### src/rtl/corevx_loadunit.sv
// Memory-stage load sequencer: alignment check, one word-aligned bus read, registered result.
// Optional bus watchdog enabled by defining COREVX_LOADUNIT_TIMEOUT_EN.
module corevx_loadunit #(
  parameter int unsigned TIMEOUT = 64
) (
  input  logic        clk,
  input  logic        rst,
  input  logic        LoadReq,
  input  logic [31:0] LoadAddr,
  input  logic [2:0]  LoadType,
  input  logic        LoadKill,
  output logic        LoadBusy,
  output logic        LoadDone,
  output logic [31:0] LoadData,
  output logic [1:0]  LoadOffset,
  output logic [2:0]  LoadTypeOut,
  output logic        LoadMissaligned,
  output logic        LoadUnknownType,
  output logic        LoadError,
  output logic        LoadTimeout,
  output logic [31:0] BusAddress,
  output logic        BusRead,
  input  logic        BusAck,
  input  logic [31:0] BusReadData,
  input  logic        BusError
);

  localparam logic [2:0] LOAD_WORD          = 3'd0;
  localparam logic [2:0] LOAD_HALF          = 3'd1;
  localparam logic [2:0] LOAD_HALF_UNSIGNED = 3'd2;
  localparam logic [2:0] LOAD_BYTE          = 3'd3;
  localparam logic [2:0] LOAD_BYTE_UNSIGNED = 3'd4;

  typedef enum logic [1:0] {IDLE, WAIT, DONE} state_t;

  state_t state, state_next;
  logic   killed;
  logic   miss_r, unk_r, err_r;
  logic   misaligned, unknown;
  logic   accept;
  logic   timeout_hit;

  always_comb begin
    misaligned = 1'b0;
    unknown    = 1'b0;
    case (LoadType)
      LOAD_WORD:                             misaligned = (LoadAddr[1:0] != 2'b00);
      LOAD_HALF, LOAD_HALF_UNSIGNED:         misaligned = LoadAddr[0];
      LOAD_BYTE, LOAD_BYTE_UNSIGNED:         misaligned = 1'b0;
      default:                               unknown    = 1'b1;
    endcase
  end

  assign accept = (state == IDLE) && LoadReq && !LoadKill;

`ifdef COREVX_LOADUNIT_TIMEOUT_EN
  logic [15:0] wd_cnt;
  logic        tmo_r;

  // Counter sits at zero outside WAIT, so it is already clear on WAIT entry.
  always_ff @(posedge clk) begin
    if (rst) begin
      wd_cnt <= '0;
      tmo_r  <= 1'b0;
    end else begin
      if (state != WAIT)  wd_cnt <= '0;
      else if (!BusAck)   wd_cnt <= wd_cnt + 16'd1;
      if (accept)           tmo_r <= 1'b0;
      else if (timeout_hit) tmo_r <= 1'b1;
    end
  end

  assign timeout_hit = (state == WAIT) && !BusAck && (wd_cnt == 16'(TIMEOUT - 1));
  assign LoadTimeout = tmo_r & LoadDone;
`else
  assign timeout_hit = 1'b0;
  assign LoadTimeout = 1'b0;
`endif

  always_ff @(posedge clk) begin
    if (rst) state <= IDLE;
    else     state <= state_next;
  end

  always_comb begin
    state_next = state;
    case (state)
      IDLE:    if (accept) state_next = (misaligned || unknown) ? DONE : WAIT;
      WAIT:    if (BusAck || timeout_hit) state_next = DONE;
      DONE:    state_next = IDLE;
      default: state_next = IDLE;
    endcase
  end

  always_ff @(posedge clk) begin
    if (rst) begin
      killed      <= 1'b0;
      miss_r      <= 1'b0;
      unk_r       <= 1'b0;
      err_r       <= 1'b0;
      LoadData    <= '0;
      LoadOffset  <= '0;
      LoadTypeOut <= '0;
      BusAddress  <= '0;
    end else begin
      if (accept) begin
        killed      <= 1'b0;
        miss_r      <= misaligned && !unknown;
        unk_r       <= unknown;
        err_r       <= 1'b0;
        LoadOffset  <= LoadAddr[1:0];
        LoadTypeOut <= LoadType;
        BusAddress  <= {LoadAddr[31:2], 2'b00};
      end
      if (state == WAIT) begin
        // Kill only suppresses reporting; the bus cycle runs to completion.
        if (LoadKill) killed <= 1'b1;
        if (BusAck) begin
          if (BusError) err_r    <= 1'b1;
          else          LoadData <= BusReadData;
        end else if (timeout_hit) begin
          err_r <= 1'b1;
        end
      end
    end
  end

  assign BusRead         = (state == WAIT);
  assign LoadBusy        = (state != IDLE);
  assign LoadDone        = (state == DONE) && !killed && !LoadKill;
  assign LoadMissaligned = miss_r & LoadDone;
  assign LoadUnknownType = unk_r & LoadDone;
  assign LoadError       = err_r & LoadDone;

endmodule

### config.mk
export PLATFORM = asap7
export DESIGN_NAME = corevx_loadunit
export DESIGN_NICKNAME = d
export VERILOG_FILES = /design/src/rtl/corevx_loadunit.sv
export SDC_FILE = /design/constraint.sdc
export NUM_CORES = 1
export LEC_CHECK = 0
export ABC_CLOCK_PERIOD_IN_PS = 200
export BUFFER_PORTS_ARGS = -buffer_cell BUFx2_ASAP7_75t_R
export CAP_MARGIN = 20
export CORE_AREA = 1 1 10.5 10.7
export CORNER = BC
export CTS_BUF_LIST = BUFx2_ASAP7_75t_R
export CTS_CLUSTER_DIAMETER = 50
export DETAILED_ROUTE_END_ITERATION = 12
export DIE_AREA = 0 0 11.5 11.7
export GPL_ROUTABILITY_DRIVEN = 0
export HOLD_SLACK_MARGIN = 3.0
export PLACE_DENSITY = 0.91
export SETUP_SLACK_MARGIN = 40.0
export SYNTH_ARGS = -nofsm -noshare
export SYNTH_HDL_FRONTEND = slang
export SYNTH_SLANG_ARGS = --single-unit
### constraint.sdc
# times in ps, capacitances in fF
create_clock -name clk -period 200 [get_ports clk]
set_input_delay 10 -clock clk [delete_from_list [all_inputs] [get_ports clk]]
set_output_delay 10 -clock clk [all_outputs]
set_load 2 [all_outputs]
==> results.toml, run 1 <==
[route]
first_pass_iters = 4
wl_um = 1270
dr_wl_m4_um = 164
avgViaCountPerCell = 6.08
ant_nets = 0
wl_m3_um = 608
wl_m2_um = 433
route.vias.total = 4235
wl_per_cell_um = 1.82
drcViolationCount = 0
dr.first_iter.drc_count = 101

[power]
p_clk_share_pct = 24.1
seqPwrFrac_pct = 53.3
p_leak_uw = 0.0454
p_switching_uw = 304
peakVddDrop_uv = 5340
power_density_nw_per_um2 = 16400
comb_power_share_pct = 22.7
intPower_uw = 811
sw_frac_of_total_pct = 27.3

[setup_path]
critPathKind = "flip-flop to flip-flop"
critPathLaunchType = "flip-flop"
r2r-start = "state[0]"
path_max_fanout = 16
cp.arrival_ps = 224
critPathLaunch = "state[0]"
end_kind = "flip-flop"
cp.required_ps = 244

[die]
core.rowCount = 35
core-area_um2 = 89.3
die_y_um = 11.7
initial_core_util_pct = 49.2
dieArea_um2 = 135
die_w_um = 11.5
boundaryPins = 149

[synth]
yosysSeqAreaShare_pct = 48.4
synth.cell_area_um2 = 43.9
synth_cell_types = 23
netlist_instances = 342
ys_warn_count = 1
yosysTopAreaCell = "DFFHQNx1"
synth_area_leaders = "DFFHQNx1 48%, OA211x2 18%, INVx1 7.6%"
synth_top_area_share_pct = 48.4
synth.avg_cell_area_um2 = 0.128
ys_ff_latch = 73

[timing]
timing.hold.ws_ps = 5.56
clock_skew_ps = 3.56
setup_viol = 0
max_freq_mhz = 5560
slew_viol_final = 0
min_period_ps = 180
rsz0062_at_grt = "yes"
max_slew_margin_pct = 75.0
hold_violations = 0
finalSetupTns_ps = 0
period_share_pct = 90.0
worst_pin_slew_ps = 80.1

[cells_and_area]
n_fill_cell = 397
diodes = 0
final_core_util_pct = 75.9
final_area_um2 = 67.8
mostFrequentLayoutCells = "268 x BUFx2, 76 x INVx1, 71 x DFFHQNx1"
syn2layout_area_growth_pct = 54.3
fin_nets = 695
layout-drive-gt1-share_pct = 66.8
final_cells = 696
final_common_cell = "BUFx2"

[placement]
dp_hpwl_um = 740
portBuffers = 145
dp_cells = 542
placed_cell_area_um2 = 55.2

[worst_hold_path]
hold_path.class = "primary input to flip-flop"
holdCritStartpoint = "BusReadData[7]"

[cts]
h-tree-depth = 3
clk_path_buf_depth = 2
path_clk_slew_ps = 27
root_buffer = "BUFx2"
clock_latency_ps = 45
cts_made_buffers = 9
cts_sinks = 73
cts_tree = "done"

[status]
outcome = "complete, no violations"

[grt]
grt_pass1_wl_um = 1990
grt_start_max_net_pins = 37
overflow = 0
globalRouteTotalUtil_pct = 11.4
grt_pass1_vias = 4201

[run]
max-cap-violations = 0
## power groups by stage
stage	sequential [uW]	combinational (uW)	clock, uW
after floorplan	615	112	0
after global placement	615	175	0
after detailed placement	616	177	0
after CTS	594	245	269
after global routing	595	263	286
final	594	253	268
## repair_timing
action	4_1_cts	5_1_grt
endpoints found under the hold margin	72	4
pin swaps	2	2
gates cloned	12	3
hold buffers	112	4
setup buffers	7	1
setup endpoints to repair	67	77
resized for setup	31	9
## critical path, stage by stage, from the launching register on
cell and delay [ps]:
DFFHQNx2 51, BUFx3 20, OR4x2 44, BUFx4 35, OA211x2 26
## worst paths after layout
check / slack, ps / endpoint / depth (start not counted)
max: 20 / LoadData[18] / 4
min reg2reg: 47 / miss_r / 2
max reg2reg: 20 / LoadData[18] / 4
min: 6 / LoadData[7] / 4
## routing by layer
layer	vias to the layer above	global-route usage [%]	share of wire, %
M1	1656	-	-
M2	2146	23.5	34
M3	362	23.6	48
M4	71	4.85	13
M5	0	3.56	4.9
M6	0	0	0
M7	-	0	0
## cells in the mapped netlist, drive strengths merged
| cell type | instances |
|---|---|
| AND2 | 4 |
| AND4 | 1 |
| AO21 | 4 |
| AO22 | 1 |
| AO32 | 2 |
| AOI22 | 1 |
| BUF | 25 |
| DFFHQN | 73 |
| INV | 78 |
| NAND2 | 38 |
| NOR2 | 5 |
| OA21 | 1 |
| OA211 | 69 |
| OAI21 | 2 |
| OR2 | 30 |
| OR3 | 2 |
| OR4 | 5 |
| TIELO | 1 |
## cell families after synthesis
kind of cell    Yosys count  synth area share, %
compound gates           80                 21.0
flops                    73                 48.4
simple gates             85                 17.2
buf+inv                 103                 13.2
other cells               1               0.0995
## metrics by stage
stage,worst slack [ps],total power [uW]
final,20.0,1110
after global routing,17.5,1140
after CTS,21.9,1110
after detailed placement,22.4,793
after global placement,25.3,790
after floorplan,36.2,727
## cell type report
| class | instances | area (um2) | share of cell area, % |
|---|---|---|---|
| clock buffers | 11 | 0.802 | 1.18 |
| clock inverters | 4 | 0.248 | 0.366 |
| inverters | 78 | 3.47 | 5.12 |
| multi-input cells | 167 | 17.0 | 25.1 |
| flip-flops and latches | 73 | 21.3 | 31.4 |
| well taps | 70 | 2.04 | 3.01 |
| tie cells | 3 | 0.131 | 0.194 |
| repair buffers | 290 | 22.8 | 33.6 |
## flip-flops by register name, indices dropped and copies added, names as in the netlist
signal       flops
BusAddress      30
miss_r           1
LoadTypeOut      3
LoadOffset       2
LoadData        32
err_r            1
state            2
unk_r            1
killed           1
(Power assumes the default switching activity.)
==> inputs of run 2 (changes only) <==
--- a/config.mk
+++ b/config.mk
@@ -6,14 +6,14 @@
 export NUM_CORES = 1
 export LEC_CHECK = 0
 export ABC_CLOCK_PERIOD_IN_PS = 200
-export BUFFER_PORTS_ARGS = -buffer_cell BUFx2_ASAP7_75t_R
+export BUFFER_PORTS_ARGS = -buffer_cell BUFx4_ASAP7_75t_R
 export CAP_MARGIN = 20
-export CORE_AREA = 1 1 10.5 10.7
+export CORE_AREA = 1 1 8.8 12.8
 export CORNER = BC
 export CTS_BUF_LIST = BUFx2_ASAP7_75t_R
 export CTS_CLUSTER_DIAMETER = 50
 export DETAILED_ROUTE_END_ITERATION = 12
-export DIE_AREA = 0 0 11.5 11.7
+export DIE_AREA = 0 0 9.8 13.8
 export GPL_ROUTABILITY_DRIVEN = 0
 export HOLD_SLACK_MARGIN = 3.0
 export PLACE_DENSITY = 0.91
==> run 2 against run 1 <==
Against the previous run:
- worst setup slack worse by 1.0 ps
- clock skew grew 0.77 ps
- first-iteration DRC count is 12% lower
- routed wire length fell by 4.5%
- sequential power barely moved
- total power rose by 3.0%
- via count is 2.9% lower
- combinational power is 10% higher
- non-clock buffer count down 11
- largest cell class unchanged
==> results.toml, run 2 (same netlist as run 1, synthesis figures left out) <==
[status]
outcome = "complete, no violations"

[cts]
clk_path_buf_depth = 2
cts_sinks = 73
root_buffer = "BUFx2"
path_clk_slew_ps = 28
clock_latency_ps = 47
cts_made_buffers = 9
cts_tree = "done"
h-tree-depth = 3

[power]
p_clk_share_pct = 23.9
sw_frac_of_total_pct = 27.3
p_switching_uw = 313
seqPwrFrac_pct = 51.7
power_density_nw_per_um2 = 15900
intPower_uw = 835
comb_power_share_pct = 24.3
peakVddDrop_uv = 6580
finalPower_uw = 1150
p_leak_uw = 0.0501

[route]
wl_um = 1210
dr.first_iter.drc_count = 89
avgViaCountPerCell = 5.87
wl_per_cell_um = 1.73
route.vias.total = 4112
ant_nets = 0
first_pass_iters = 4
drcViolationCount = 0

[cells_and_area]
diodes = 0
mostFrequentLayoutCells = "139 x BUFx4, 120 x BUFx2, 76 x INVx1"
fin_nets = 682
syn2layout_area_growth_pct = 63.9
top_regs = "LoadData (32), BusAddress (30), LoadTypeOut (3)"
n_fill_cell = 361
final_common_cell = "BUFx4"
multi_input_area_um2 = 17.5
layout-drive-gt1-share_pct = 67.9
largest_reg_flops = 32
top_register = "LoadData"
seqCellArea_um2 = 21.3
final_area_um2 = 72.0

[setup_path]
worstPathCellList = "INVx4 > BUFx3 > OR4x2 > BUFx6f > OR2x2 > OA211x2"
path_max_fanout = 7
critPathKind = "flip-flop to flip-flop"
cp.required_ps = 246
critPathLaunchType = "flip-flop"
crit_family = "simple AND/OR/NAND/NOR gates"
max_stage_delay_ps = 52
crit_buf_inv = 3
end_kind = "flip-flop"
cp.arrival_ps = 227
critPathSlowestCell = "DFFHQNx2"

[timing]
max_slew_margin_pct = 73.0
hold_violations = 0
worst_pin_slew_ps = 86.4
period_share_pct = 90.5
slew_viol_final = 0
rsz0062_at_grt = "yes"
max_freq_mhz = 5520
min_period_ps = 181
fin_ws_ps = 19.0
finalSetupTns_ps = 0
setup_viol = 0
clock_skew_ps = 4.32

[placement]
portBuffers = 145
place_ws_ps = 20.7
dp_hpwl_um = 751
placed_cell_area_um2 = 59.8

[die]
die_y_um = 13.8
boundaryPins = 149
core-area_um2 = 89.7
dieArea_um2 = 135
die_w_um = 9.80
initial_core_util_pct = 49.0
core.rowCount = 43

[grt]
grt_pass1_wl_um = 1900
globalRouteTotalUtil_pct = 10.9
grt_pass1_vias = 4055
grt_start_max_net_pins = 53
overflow = 0

[worst_hold_path]
hold_path.class = "primary input to flip-flop"

[run]
max-cap-violations = 0
-- run 2: cell count changes in the layout (fill, tap and decap cells not counted), moves of 2 or more --
cell,previous run,this run
BUFx2,268,120
BUFx4,2,139
NAND2x1,38,28
NAND2x2,0,10
BUFx3,15,10
BUFx4f,2,7
BUFx6f,12,9
INVx2,4,6
INVx4,1,3
-- run 2: worst min-delay path: stages --
cell and delay, ps:
BUFx2 10, BUFx4 17, OR4x1 12, BUFx2 12, OAI21x1 5
-- run 2: final cells by class --
type	count	area share (%)
Clock buffer	9	0.911
Clock inverter	7	0.648
Inverter	78	4.82
Multi-Input combinational cell	165	24.3
Sequential cell	73	29.6
Tap cell	86	3.48
Tie cell	3	0.182
Timing Repair Buffer	279	36.1
-- run 2: stage by stage --
step                      util [%]  cells  hold WS [ps]
after floorplan                  -    344          11.9
after global placement        66.7    559          32.9
after detailed placement      66.7    559          32.6
after CTS                     78.8    696          3.27
after global routing          80.3    700          4.70
final                         80.3    700          6.93
-- run 2: power by group through the flow --
stage	logic, uW	clock network, uW	registers, uW
floorplan	112	0	615
global placement	209	0	615
detailed placement	211	0	616
CTS	270	276	593
global route	289	292	595
finish	279	275	594
-- run 2: metal layers --
metal	wire [um]	up-vias	global-route usage [%]
M7	0	-	0
M6	0	0	0
M5	70	0	4.66
M4	136	87	4.77
M3	625	320	23.3
M2	380	2080	20.4
M1	-	1625	-
-- run 2: worst paths after layout --
| check | start | to | slack (ps) | cells past startpoint |
|---|---|---|---|---|
| worst max-delay path | state[0] | BusAddress[24] | 19 | 6 |
| worst min-delay path | rst | state[0] | 7 | 5 |
| worst max register to register | state[0] | BusAddress[24] | 19 | 6 |
| worst min register to register | miss_r | miss_r | 47 | 2 |
-- run 2: repair_timing --
action | in CTS | in global routing
pin swaps | 3 | 5
cloned | 4 | 2
hold buffers | 110 | 1
hold endpoints to repair | 68 | 1
endpoints found under the setup margin | 65 | 75
setup buffers | 7 | 1
gates resized for setup | 27 | 24
==> inputs of run 3 (changes only) <==
--- a/config.mk
+++ b/config.mk
@@ -8,15 +8,15 @@
 export ABC_CLOCK_PERIOD_IN_PS = 200
 export BUFFER_PORTS_ARGS = -buffer_cell BUFx4_ASAP7_75t_R
 export CAP_MARGIN = 20
-export CORE_AREA = 1 1 8.8 12.8
+export CORE_AREA = 0.8 0.8 14.2 7.8
 export CORNER = BC
 export CTS_BUF_LIST = BUFx2_ASAP7_75t_R
 export CTS_CLUSTER_DIAMETER = 50
 export DETAILED_ROUTE_END_ITERATION = 12
-export DIE_AREA = 0 0 9.8 13.8
+export DIE_AREA = 0 0 15 8.6
 export GPL_ROUTABILITY_DRIVEN = 0
 export HOLD_SLACK_MARGIN = 3.0
-export PLACE_DENSITY = 0.91
+export PLACE_DENSITY = 0.9
 export SETUP_SLACK_MARGIN = 40.0
 export SYNTH_ARGS = -nofsm -noshare
 export SYNTH_HDL_FRONTEND = slang
==> run 3 against run 2 <==
Against the previous run:
- worst setup slack lost 1.6 ps
- non-clock buffer count shrank 6
- utilization shrank 2.5 points
- design area shrank 2.7%
- first-iteration DRC count grew 19%
- die area shrank 4.6%
- count of clock-buffer cells in the layout grew 1
- clock power grew 3%
- clock skew shrank 1.2 ps
- final cell count shrank 6.0%
- register-to-register slack lost 2 ps
- worst hold slack gained 0.17 ps
- largest cell class unchanged
- highest routed layer unchanged
==> results.toml, run 3 (same netlist as run 1, synthesis figures left out) <==
[cells_and_area]
layout-drive-gt1-share_pct = 66.6
fin_nets = 676
diodes = 0
largest_reg_flops = 32
top_regs = "LoadData (32), BusAddress (30), LoadTypeOut (3)"
final_area_um2 = 70.1
final_common_cell = "BUFx4"
syn2layout_area_growth_pct = 59.5
top_register = "LoadData"
final_core_util_pct = 77.9
mostFrequentLayoutCells = "140 x BUFx4, 121 x BUFx2, 76 x INVx1"

[cts]
h-tree-depth = 3
path_clk_slew_ps = 26
clock_latency_ps = 46
clk_path_buf_depth = 2
cts_made_buffers = 9
cts_sinks = 73
cts_tree = "done"
root_buffer = "BUFx2"

[placement]
placed_cell_area_um2 = 58.8
dp_hpwl_um = 746
portBuffers = 145

[grt]
grt_start_max_net_pins = 37
overflow = 0
busiest_layer = "M2"
grt_pass1_wl_um = 1850
grt_use_m3_pct = 21.6
grt.m4_usage_pct = 5.15
globalRouteTotalUtil_pct = 11.1
grt_pass1_vias = 4031
use_m2_pct = 23.4

[timing]
clock_skew_ps = 3.09
timing.hold.ws_ps = 7.10
max_freq_mhz = 5470
setup_viol = 0
rsz0062_at_grt = "yes"
period_share_pct = 91.3
slew_viol_final = 0
hold_violations = 0
worst_pin_slew_ps = 81.4
min_period_ps = 183
finalSetupTns_ps = 0
max_slew_margin_pct = 74.6

[power]
power_density_nw_per_um2 = 16500
peakVddDrop_uv = 4770
p_leak_uw = 0.0486

[setup_path]
cp.required_ps = 239
critPathKind = "flip-flop to flip-flop"
cp.arrival_ps = 222
path_max_fanout = 36
critPathLaunchType = "flip-flop"
end_kind = "flip-flop"

[route]
avgViaCountPerCell = 6.12
first_pass_iters = 3
ant_nets = 0
drcViolationCount = 0
wl_per_cell_um = 1.76
dr.first_iter.drc_count = 106
wl_um = 1160
route.vias.total = 4025

[die]
core.rowCount = 25
initial_core_util_pct = 48.8
dieArea_um2 = 129
boundaryPins = 149
core-area_um2 = 90.0
die_w_um = 15
die_y_um = 8.60

[run]
max-cap-violations = 0

[worst_hold_path]
hold_path.class = "primary input to flip-flop"

[status]
outcome = "complete, no violations"
[run 3: routing by layer]
metal | routed length (um) | up-vias | part of all wire, %
M5 | 54 | 0 | 4.7
M7 | 0 | - | 0
M6 | 0 | 0 | 0
M2 | 422 | 2037 | 37
M3 | 548 | 280 | 47
M4 | 129 | 95 | 11
M1 | - | 1613 | -
[run 3: worst paths after layout]
kind                            slack [ps]           to  startpoint  cells after the start
worst max-delay path                    17  LoadData[8]    state[0]                      5
worst min-delay path                     7        err_r    BusError                      4
worst max register to register          17  LoadData[8]    state[0]                      5
worst min register to register          46       miss_r      miss_r                      2
[run 3: power by group]
| group | total, uW | internal [uW] | leakage (uW) | switching (uW) |
|---|---|---|---|---|
| Sequential | 594 | 583 | 0.0120 | 11.4 |
| Combinational | 278 | 177 | 0.0358 | 101 |
| Clock | 284 | 82.2 | 0.000728 | 201 |
| Total | 1160 | 842 | 0.0486 | 313 |
[run 3: metrics by stage]
step | power, uW | std cells | worst slack [ps]
detailed placement | 828 | 521 | 19.7
finish | 1160 | 658 | 17.3
floorplan | 727 | 344 | 36.2
global route | 1190 | 658 | 17.4
global placement | 826 | 521 | 24.7
CTS | 1150 | 657 | 22.5
[run 3: worst max-delay path: stages (launching register included)]
cell	delay, ps
DFFHQNx2	51
BUFx3	20
OR4x2	35
BUFx12f	20
NAND2x1	13
OA211x2	21
[run 3: final cells by class]
type | instances | area (um2)
inverters | 78 | 3.47
repair buffers | 273 | 25.4
well taps | 50 | 1.46
flip-flops and latches | 73 | 21.3
fillers | 403 | 19.9
multi-input cells | 165 | 17.1
clock inverters | 6 | 0.437
tie cells | 3 | 0.131
clock buffers | 10 | 0.729
[run 3: timing repair]
item	CTS	global route
endpoints found under the setup margin	71	77
pin swaps	4	8
setup buffers	6	0
gates resized for setup	22	13
hold buffers	111	0
hold endpoints to repair	70	0
cloned	3	1
